`src/rtl/sum_accumulator.sv`:
```
// Accumulation stage of the sum-of-N datapath: loads N, accepts N terms over valid/ready, pulses done.
// Define SUM_SIGNED_EN to treat data_in as two's complement (sign-extended); default is unsigned.
module sum_accumulator #(
  parameter  int DATA_W = 8,
  parameter  int N_W    = 4,
  localparam int SUM_W  = DATA_W + N_W
) (
  input  logic              clk,
  input  logic              rst,
  input  logic              start,
  input  logic [N_W-1:0]    n_in,
  input  logic [DATA_W-1:0] data_in,
  input  logic              data_valid,
  output logic              data_ready,
  output logic [SUM_W-1:0]  sum,
  output logic [N_W-1:0]    count,
  output logic              busy,
  output logic              done
);

  typedef enum logic [1:0] {
    S_IDLE = 2'd0,
    S_ACC  = 2'd1,
    S_DONE = 2'd2
  } state_t;

  state_t           r_state;
  state_t           w_next;
  logic [SUM_W-1:0] r_sum;
  logic [N_W-1:0]   r_count;
  logic             w_beat;
  logic             w_load;

  function automatic logic [SUM_W-1:0] ext(input logic [DATA_W-1:0] d);
`ifdef SUM_SIGNED_EN
    ext = {{N_W{d[DATA_W-1]}}, d};
`else
    ext = {{N_W{1'b0}}, d};
`endif
  endfunction

  assign w_beat = (r_state == S_ACC) && data_valid;
  assign w_load = (r_state == S_IDLE) && start;

  always_ff @(posedge clk or posedge rst) begin
    if (rst) begin
      r_state <= S_IDLE;
    end else begin
      r_state <= w_next;
    end
  end

  always_comb begin
    w_next = r_state;
    case (r_state)
      S_IDLE: begin
        if (start) begin
          w_next = (n_in != '0) ? S_ACC : S_DONE;
        end
      end
      S_ACC: begin
        if (w_beat && (r_count == N_W'(1))) begin
          w_next = S_DONE;
        end
      end
      S_DONE:  w_next = S_IDLE;
      default: w_next = S_IDLE;
    endcase
  end

  // Handshake/status outputs come from the state register only, never from inputs.
  always_comb begin
    data_ready = 1'b0;
    busy       = 1'b0;
    done       = 1'b0;
    case (r_state)
      S_ACC: begin
        data_ready = 1'b1;
        busy       = 1'b1;
      end
      S_DONE:  done = 1'b1;
      default: ;
    endcase
  end

  always_ff @(posedge clk or posedge rst) begin
    if (rst) begin
      r_sum   <= '0;
      r_count <= '0;
    end else if (w_load) begin
      r_sum   <= '0;
      r_count <= n_in;
    end else if (w_beat) begin
      r_sum   <= r_sum + ext(data_in);
      r_count <= r_count - N_W'(1);
    end
  end

  assign sum   = r_sum;
  assign count = r_count;

endmodule

```
`config.mk`:
```
export PLATFORM = ihp-sg13g2
export DESIGN_NAME = sum_accumulator
export DESIGN_NICKNAME = d
export VERILOG_FILES = /design/src/rtl/sum_accumulator.sv
export SDC_FILE = /design/constraint.sdc
export NUM_CORES = 1
export LEC_CHECK = 0
export ABC_AREA = 1
export BUFFER_PORTS_ARGS = -buffer_cell sg13g2_buf_2
export CORE_UTILIZATION = 28
export DETAILED_ROUTE_END_ITERATION = 10
export PLACE_DENSITY = 0.46
export SYNTH_ARGS = -nofsm -noshare
export SYNTH_HDL_FRONTEND = slang
export SYNTH_SLANG_ARGS = --single-unit
```
`constraint.sdc`:
```
create_clock -name clk -period 1.4 [get_ports clk]
set_input_delay 0.07 -clock clk [delete_from_list [all_inputs] [get_ports clk]]
set_output_delay 0.07 -clock clk [all_outputs]
set_load 0.1 [all_outputs]
```
==> impl_metrics.ini, run 1 <==
[sta]
grt_setup_unrepaired = true
max_freq_ghz = 0.763
post-route-period-util_pct = 93.6
timing.final.max_slew_violations = 0
worstMarginPinSlew_ns = 0.303
clock-skew-final_ns = 0.00348
final.min_clock_period_ns = 1.31
setup_viol = 0
hold_viol_final = 0
timing.max_slew.rel_slack_pct = 87.9
drv_fanout = 0

[drt]
avgRoutedWirePerCell_um = 20.6
route.final.wire_length_mm = 4.11
detailroute.via_count = 1075
detail_route.iter0.violations = 51
drt_first_pass_iters = 4
drc = 0
vias_per_cell = 5.38
final_antenna_net_count = 0

[cts]
cts-buffers-inserted = 5
clock_path_buffers = 2
number_of_clock_sinks = 18
clock_tree.root_cell = buf_4
worst_skew_pair.late_latency_ns = 0.19
hold_buffers = 0
h-tree-depth = 2
clkSlewWorstSetupHoldPaths_ns = 0.04
tritoncts = built

[floorplanning]
die_h_um = 118
num_tap_cells = 0
placement_rows = 21
core_um2 = 6550
die_w_um = 118
die_area_um2 = 14000
num_io_pins = 35
start_util_pct = 29.5

[worst_setup_path]
cpMostUsedCell = nand2_2
critical_path_buf_inv_count = 1
critPathRequiredTime_ns = 1.48
path_class = reg -> reg
cpPeakStageDelay_ns = 0.19
slowest_stage = dfrbpq_2
crit_fanout = 4
critical_path.reg2reg.startpoint = sum[0]
critical_path.cell_chain = nand2_2 -> o21ai_1 -> nand2_2 -> nand2_2 -> nand2_2 -> nand3_1 -> nand3_1 -> nand2_2 -> nand2_2 -> nand2_2 -> nand3_1 -> buf_1 -> nand2_2 -> a21oi_2
reg2reg_setup_slack_ns = 0.09
critical-path-top-delay-family = simple AND/OR/NAND/NOR gates
worstReg2RegEnd = sum[8]
crit_arrival_ns = 1.39
critical_path.startpoint_type = flip-flop
worst_setup_path_end_kind = flip-flop
worstRegToRegCells = 14

[pwr]
leakage_uw = 0.260
power_per_cell_area_nw_per_um2 = 1120
ir_drop_mv = 9.48
finalPower_uw = 2750

[final_layout]
layout.cells.most_common = buf_2
final_cell_mix = 34 x buf_2, 28 x nand2_1, 18 x inv_1
antenna_fix_cells = 0
num-nets-final = 215
final-instance-count-excl-fill = 200
drive_gt1_share_pct = 27.0
flow.area_growth_from_synthesis_pct = 26.9

[logic_synthesis]
synthDistinctLibCells = 20
synth.top_cells.by_area = dfrbpq_1 46%, nand2_1 11%, o21ai_1 6.1%, nor2_1 5.3%, a21oi_1 4.7%
ys_seq_elements = 18
synth_seq_area_share_pct = 45.6
synthesis.area_um2 = 1930
syn-num-nets = 160
yosys.area.top_type = dfrbpq_1
synthesis.area_per_instance_um2 = 13.4
synthCells = 144
synth-warning-count = 1
synth_top_area_share_pct = 45.6

[global_route]
wire_length_of_the_first_global_routing_pass_mm = 6.24
antenna_violations_before_repair = 0
globalRouteTotalUtil_pct = 4.14
grt_pass1_vias = 1066
grt_overflow_total = 0
grt_max_degree = 9

[placement]
dp_cells = 183
gpl.final_weighted_congestion = 0.546
detailedPlacementHpwl_mm = 3.22
buffer_ports.inserted = 34

[worst_hold_path]
worst_hold_depth = 3
worst_hold_path.endpoint = sum[0]
timing.hold.worst.class = in -> reg
hold_path_startpoint = data_in[0]

[run_status]
status = finished, final reports clean

[run]
cap_viol_max_count = 0
==> per-layer routing <==
layer	vias up	wire length (µm)	GRT usage (%)
Metal1	590	-	-
Metal2	477	2120	9.88
Metal3	8	1970	7.02
Metal4	0	25	0
Metal5	-	0	0
==> power breakdown <==
| part | internal (µW) | switching (µW) |
|---|---|---|
| sequential | 967 | 104 |
| combinational | 345 | 1060 |
| clock | 144 | 129 |
==> registers in the layout, summed over array words and instances, names as in the netlist <==
register and flops:
sum 12, count 4, r_state 2
==> cell type report <==
class | instances | area (µm²)
Inverter | 17 | 94.3
Clock buffer | 6 | 79.8
Clock inverter | 2 | 10.9
Fill cell | 464 | 4100
Multi-Input combinational cell | 107 | 956
Timing Repair Buffer | 50 | 425
Sequential cell | 18 | 889
==> how the worst max path moves through the flow <==
stage                     slack (ns)    from  depth (start not counted)     end
final                           0.09  sum[0]                         14  sum[8]
after global routing           -0.01  sum[0]                         14  sum[8]
after CTS                       0.06  sum[0]                         13  sum[9]
after detailed placement        0.11  sum[0]                         13  sum[9]
after global placement          0.15  sum[0]                         13  sum[9]
after floorplan                0.002  sum[0]                         13  sum[9]
==> worst min-delay path: stages <==
cell and delay (ns):
buf_2 0.07, a21oi_1 0.08, nor2_1 0.03
==> synthesized netlist by cell type <==
cell type and number:
dfrbpq_1 18, nand3_1 10, nor2_1 14, nor3_1 1
nor2b_1 7, nand2_1 29, a21oi_1 10, nand2_2 7
nand4_1 1, nor4_1 2, inv_2 1, nand2b_1 5
xnor2_1 1, a21o_1 1, inv_1 16, o21ai_1 13
a22oi_1 2, nand3b_1 1, buf_1 2, xor2_1 3
==> logic make-up (layout without fill, tap and decap cells) <==
kind of cell	after synthesis	count (layout)	synth area share [%]
AOI/OAI and AO/OA	26	26	12.6
xor gates and xnor gates	4	4	3.00
buffers and inverters	19	75	5.63
DFF	18	18	45.6
and+or+nand+nor	77	77	33.2
==> stage by stage <==
| step | area (µm²) | TNS (ns) | worst slack, ns | hold slack (ns) | util, % |
|---|---|---|---|---|---|
| floorplan | 1950 | 0 | 0.00249 | 0.197 | - |
| global placement | 2290 | 0 | 0.151 | 0.282 | 34.9 |
| detailed placement | 2290 | 0 | 0.106 | 0.284 | 34.9 |
| CTS | 2380 | 0 | 0.0605 | 0.0835 | 36.3 |
| global route | 2450 | -0.0132 | -0.0115 | 0.0808 | 37.5 |
| finish | 2450 | 0 | 0.0901 | 0.0897 | 37.5 |
==> timing repair <==
item	CTS	global route
gates resized for setup	0	2
setup buffers	0	9
endpoints found under the setup margin	0	3
Power figures use the tool's default switching activity.
==> run 2: changes to the inputs <==
Settings changed: ABC_AREA 1 to not set, CORE_ASPECT_RATIO set to 2, CORE_MARGIN set to 20, PLACE_DENSITY 0.46 to 0.45.
==> run 2 against run 1 <==
Effect of this change: routed wire length up 31%; power increased by 7.1%; synthesized cell count grew 7.6%; largest cell class unchanged; die area up 21%; global-route usage is 0.56 points higher; non-clock buffer count is 2 lower; final area grew 8.6%; highest routed layer unchanged.
==> impl_metrics.ini, run 2 <==
[pwr]
ir_drop_mv = 7.38
power_per_cell_area_nw_per_um2 = 1100
leakage_uw = 0.310

[worst_setup_path]
critical_path.startpoint_type = flip-flop
critical_path.cell_chain = or2_1 -> nand4_1 -> nand4_1 -> a221oi_1 -> buf_2 -> or3_1 -> nand4_1 -> nand4_1
cpMostUsedCell = nand4_1
crit_arrival_ns = 1.38
critPathRequiredTime_ns = 1.47
worst_setup_path_end_kind = flip-flop
slowest_stage = nand4_1
crit_fanout = 4
cpPeakStageDelay_ns = 0.24
path_class = reg -> reg

[floorplanning]
core_um2 = 7550
num_io_pins = 35
num_tap_cells = 0
die_area_um2 = 16900
start_util_pct = 29.0
die_h_um = 165
die_w_um = 103
placement_rows = 32

[global_route]
globalRouteTotalUtil_pct = 4.70
grt_max_degree = 9
wire_length_of_the_first_global_routing_pass_mm = 8.32
antenna_violations_before_repair = 0
grt_overflow_total = 0
grt_pass1_vias = 1250

[drt]
avgRoutedWirePerCell_um = 26.4
vias_per_cell = 6.16
route.final.wire_length_mm = 5.41
routedLengthmetal2_mm = 2.99
drt_first_pass_iters = 4
routed-wl-metal4_um = 208
final_antenna_net_count = 0
drc = 0
metal3_length_mm = 2.21
detailroute.via_count = 1263
detail_route.iter0.violations = 58

[final_layout]
finish.utilization_pct = 35.3
final-instance-count-excl-fill = 205
antenna_fix_cells = 0
layout.cells.most_common = buf_2
design_area_um2 = 2670
flow.area_growth_from_synthesis_pct = 21.6
drive_gt1_share_pct = 26.8
largest_reg_flops = 12
final_cell_mix = 37 x buf_2, 20 x o21ai_1, 14 x nand2_1
num-nets-final = 220

[run]
cap_viol_max_count = 0

[logic_synthesis]
ys_seq_elements = 18
synth_seq_area_share_pct = 40.2
synthesis.area_per_instance_um2 = 14.1
syn-num-nets = 171
synth-warning-count = 1
synthesis.area_um2 = 2190
synth_top_area_share_pct = 40.2
post-synth-top-count-cell = o21ai_1
synthDistinctLibCells = 29
yosys.area.top_type = dfrbpq_1
synthCells = 155
synth_flop_cell = dfrbpq_1
synth.top_cells.by_area = dfrbpq_1 40%, o21ai_1 8.3%, nand2_1 5.0%, a21oi_1 3.7%, nand3_1 3.3%
synth_common_cells = 20 x o21ai_1, 18 x dfrbpq_1, 15 x nand2_1

[placement]
detailedPlacementHpwl_mm = 4.27
detailed_place.area_um2 = 2520
gpl.final_weighted_congestion = 0.528
buffer_ports.inserted = 34
dp_cells = 192

[cts]
hold_buffers = 0
tritoncts = built
clock_path_buffers = 2
clock_tree.root_cell = buf_4
clkSlewWorstSetupHoldPaths_ns = 0.04
h-tree-depth = 2
number_of_clock_sinks = 18
worst_skew_pair.late_latency_ns = 0.19
cts-buffers-inserted = 5

[sta]
hold_viol_final = 0
grt_setup_unrepaired = true
worstMarginPinSlew_ns = 0.293
post-route-period-util_pct = 93.9
max_freq_ghz = 0.760
timing.final.max_slew_violations = 0
timing.max_slew.rel_slack_pct = 88.3
clock-skew-final_ns = 0.00577
setup_viol = 0
final.min_clock_period_ns = 1.31
drv_fanout = 0

[run_status]
status = finished, final reports clean

[worst_hold_path]
timing.hold.worst.class = in -> reg
run 2: cell types whose count changed after synthesis, sizes merged, moves of 3 or more:
cell    before  now
and2         0    7
nor2b        7    4
or3          0    4
or4          0    3
nand2       36   16
o21ai       13   20
a221oi       0    4
nand4        1    5
inv         17   10
buf          2    6
nor3         1    5
a21o         1    4
nor2        14   11
run 2: area by class of cell:
class                           count  area (µm²)
Clock inverter                      2        10.9
Multi-Input combinational cell    121        1200
Timing Repair Buffer               48         423
Sequential cell                    18         893
Fill cell                         542        4880
Clock buffer                        6        79.8
Inverter                           10        54.4
run 2: path summary, 6_finish.rpt:
check                      startpoint  endpoint  slack (ns)  cells past startpoint
setup / recovery               sum[2]    sum[7]        0.09                      8
hold / removal                n_in[1]  count[1]        0.08                      3
setup reg to reg               sum[2]    sum[7]        0.09                      8
hold reg to reg                sum[6]    sum[6]        0.32                      2
max in group asynchronous         rst  count[0]        0.89                      3
min in group asynchronous         rst    sum[5]        0.21                      2
run 2: report_power, final:
group	switching, µW	internal [µW]	total, µW
sequential	130	971	1100
clock	134	144	278
combinational	1150	415	1560
total	1410	1530	2940
run 2: worst max-delay path: cells and delay by family, from the launching register on:
family	cells	cell delay, ns
buffers and inverters	1	0.13
AO/OA/AOI/OAI	1	0.20
AND/OR/NAND/NOR	6	0.69
flip-flops	1	0.18
run 2: stage by stage:
stage / setup slack, ns / TNS, ns / hold slack [ns] / power [µW]
2_1_floorplan: -0.0338 / -0.0484 / 0.203 / 2300
3_3_place_gp: 0.0616 / 0 / 0.279 / 2630
3_5_place_dp: 0.0669 / 0 / 0.289 / 2640
4_1_cts: 0.0456 / 0 / 0.0767 / 2930
5_1_grt: -0.0119 / -0.0210 / 0.0949 / 3110
6_report: 0.0850 / 0 / 0.0806 / 2940
run 2: cell families after synthesis:
family	count (synthesis)	synth area share (%)
AO/OA/AOI/OAI	42	19.7
XOR/XNOR	6	3.97
buffers and inverters	16	5.13
flip-flops	18	40.2
multiplexers	1	0.828
AND/OR/NAND/NOR	72	30.1
run 2: per-layer routing:
metal / share of wire (%) / track usage [%] / vias up
Metal1: - / - / 665
Metal4: 3.8 / 0 / 0
Metal3: 41 / 6.34 / 31
Metal2: 55 / 13.6 / 567
Metal5: 0 / 0 / -
run 2: repair_timing:
item | in CTS | in global routing
setup endpoints to repair | 0 | 6
gates resized for setup | 0 | 2
setup buffers | 0 | 5
==> run 3: changes to the inputs <==
==> constraint.sdc (replaced) <==
create_clock -name clk -period 1.4 [get_ports clk]
set_input_delay 0.14 -clock clk [delete_from_list [all_inputs] [get_ports clk]]
set_output_delay 0.14 -clock clk [all_outputs]
set_load 0.1 [all_outputs]
==> run 3 against run 2 <==
Effect of this change: setup slack lost 0.043 ns; core utilization grew 0.19 points; sequential cell count is the same; final cell count grew 1.5%; register-to-register slack lost 0.04 ns; die area is the same; critical path depth is the same; routed wire length shrank 3.6%; via count shrank 3.1%; power shrank 0.23%; hold slack gained 0.083 ns; combinational power is essentially flat; largest power group unchanged.
==> impl_metrics.ini, run 3 (synthesis gave the netlist of run 2 again) <==
[global_route]
globalRouteTotalUtil_pct = 4.46
antenna_violations_before_repair = 0
grt_pass1_vias = 1226
grt_overflow_total = 0
wire_length_of_the_first_global_routing_pass_mm = 7.89
grt_max_degree = 9

[run_status]
status = finished, final reports clean

[worst_setup_path]
critical-path-top-delay-family = simple AND/OR/NAND/NOR gates
cell_count_along_the_critical_path = 8
crit_fanout = 5
critical_path.startpoint_type = flip-flop
path_class = reg -> reg
worstRegToRegCells = 8
critical_path.cell_chain = or2_1 -> nand3_1 -> nand4_1 -> a221oi_1 -> buf_2 -> nor2_1 -> or4_1 -> nand4_1
crit_arrival_ns = 1.43
cpMostUsedCell = nand4_1
slowest_stage = nand4_1
critPathRequiredTime_ns = 1.47
worst_setup_path_end_kind = flip-flop
cpPeakStageDelay_ns = 0.26
critical_path_buf_inv_count = 1

[placement]
gpl.final_weighted_congestion = 0.530
buffer_ports.inserted = 34
detailed_place.area_um2 = 2520
detailedPlacementHpwl_mm = 4.18

[final_layout]
final_cell_mix = 35 x buf_2, 20 x o21ai_1, 16 x buf_1
num-nets-final = 223
largest_reg_flops = 12
flow.area_growth_from_synthesis_pct = 22.3
design_area_um2 = 2680
drive_gt1_share_pct = 25.0
antenna_fix_cells = 0
layout.cells.most_common = buf_2

[cts]
post_cts_resized = 0
number_of_clock_sinks = 18
clock_tree.root_cell = buf_4
clkSlewWorstSetupHoldPaths_ns = 0.04
h-tree-depth = 2
tritoncts = built
worst_skew_pair.late_latency_ns = 0.19
cts-buffers-inserted = 5
clock_path_buffers = 2
hold_buffers = 0

[drt]
dr.max_layer_used = Metal4
metal3_length_mm = 2.06
drt_first_pass_iters = 4
final_antenna_net_count = 0
detail_route.iter0.violations = 105
detailroute.via_count = 1224
route.final.wire_length_mm = 5.21
routedLengthmetal2_mm = 3.09
routed-wl-metal4_um = 65
vias_per_cell = 5.88
drc = 0
avgRoutedWirePerCell_um = 25.1

[pwr]
ir_drop_mv = 5.79
leakage_uw = 0.309
power_per_cell_area_nw_per_um2 = 1100

[sta]
timing.max_slew.rel_slack_pct = 89.4
grt_setup_unrepaired = true
worstMarginPinSlew_ns = 0.265
setup_viol = 0
max_freq_ghz = 0.736
hold_viol_final = 0
post-route-period-util_pct = 97.0
final.hold.worst_slack_ns = 0.164
final.min_clock_period_ns = 1.36
drv_fanout = 0
timing.final.max_slew_violations = 0
clock-skew-final_ns = 0.00458

[worst_hold_path]
worst_hold_depth = 3
timing.hold.worst.class = in -> reg

[floorplanning]
die_h_um = 165
die_w_um = 103
num_io_pins = 35
start_util_pct = 29.0
core_um2 = 7550
num_tap_cells = 0
placement_rows = 32
die_area_um2 = 16900

[run]
cap_viol_max_count = 0
==> run 3: cell types whose count changed in the layout (fill, tap and decap cells not counted) <==
cell and change:
nand2_1 +1, buf_1 +5, nand2_2 -1, buf_2 -2
==> run 3: path summary, 6_finish.rpt <==
kind                            startpoint          to  slack [ns]
min in group asynchronous              rst  r_state[0]        0.32
worst min-delay path               n_in[1]    count[1]        0.16
worst min register to register      sum[6]      sum[6]        0.32
worst max-delay path                sum[2]      sum[7]        0.04
worst max register to register      sum[2]      sum[7]        0.04
max in group asynchronous              rst      sum[3]        0.82
==> run 3: tightest hold or removal path: cells and delay by family <==
family / cells / cell delay, ns
AOI/OAI and AO/OA: 2 / 0.11
buffers and inverters: 1 / 0.06
==> run 3: area by class of cell <==
class	instances	area, µm²
Clock inverter	2	10.9
Multi-Input combinational cell	121	1200
Fill cell	533	4870
Clock buffer	6	79.8
Timing Repair Buffer	51	441
Sequential cell	18	893
Inverter	10	54.4
==> run 3: repair_timing <==
item                                    CTS  global route
hold endpoints to repair                  0             0
setup buffers                             0             8
endpoints found under the setup margin    0             5
==> run 3: through the flow <==
step,instances,setup WS [ns],utilization [%],total power (µW),setup TNS [ns]
after floorplan,155,-0.0338,-,2300,-0.0484
after global placement,192,0.0694,33.4,2610,0
after detailed placement,192,-0.00379,33.4,2630,-0.00379
after CTS,200,0.00601,34.6,2910,0
after global routing,208,-0.0389,35.5,3100,-0.0550
final,208,0.0420,35.5,2940,0
==> run 3: power by group <==
part | switching (µW) | internal [µW]
registers | 133 | 971
clock network | 131 | 144
logic | 1140 | 418
total | 1400 | 1530
==> run 3: routing by layer <==
metal | vias up | GRT usage, %
Metal5 | - | 0
Metal4 | 0 | 0
Metal3 | 14 | 6.15
Metal2 | 540 | 12.7
Metal1 | 670 | -
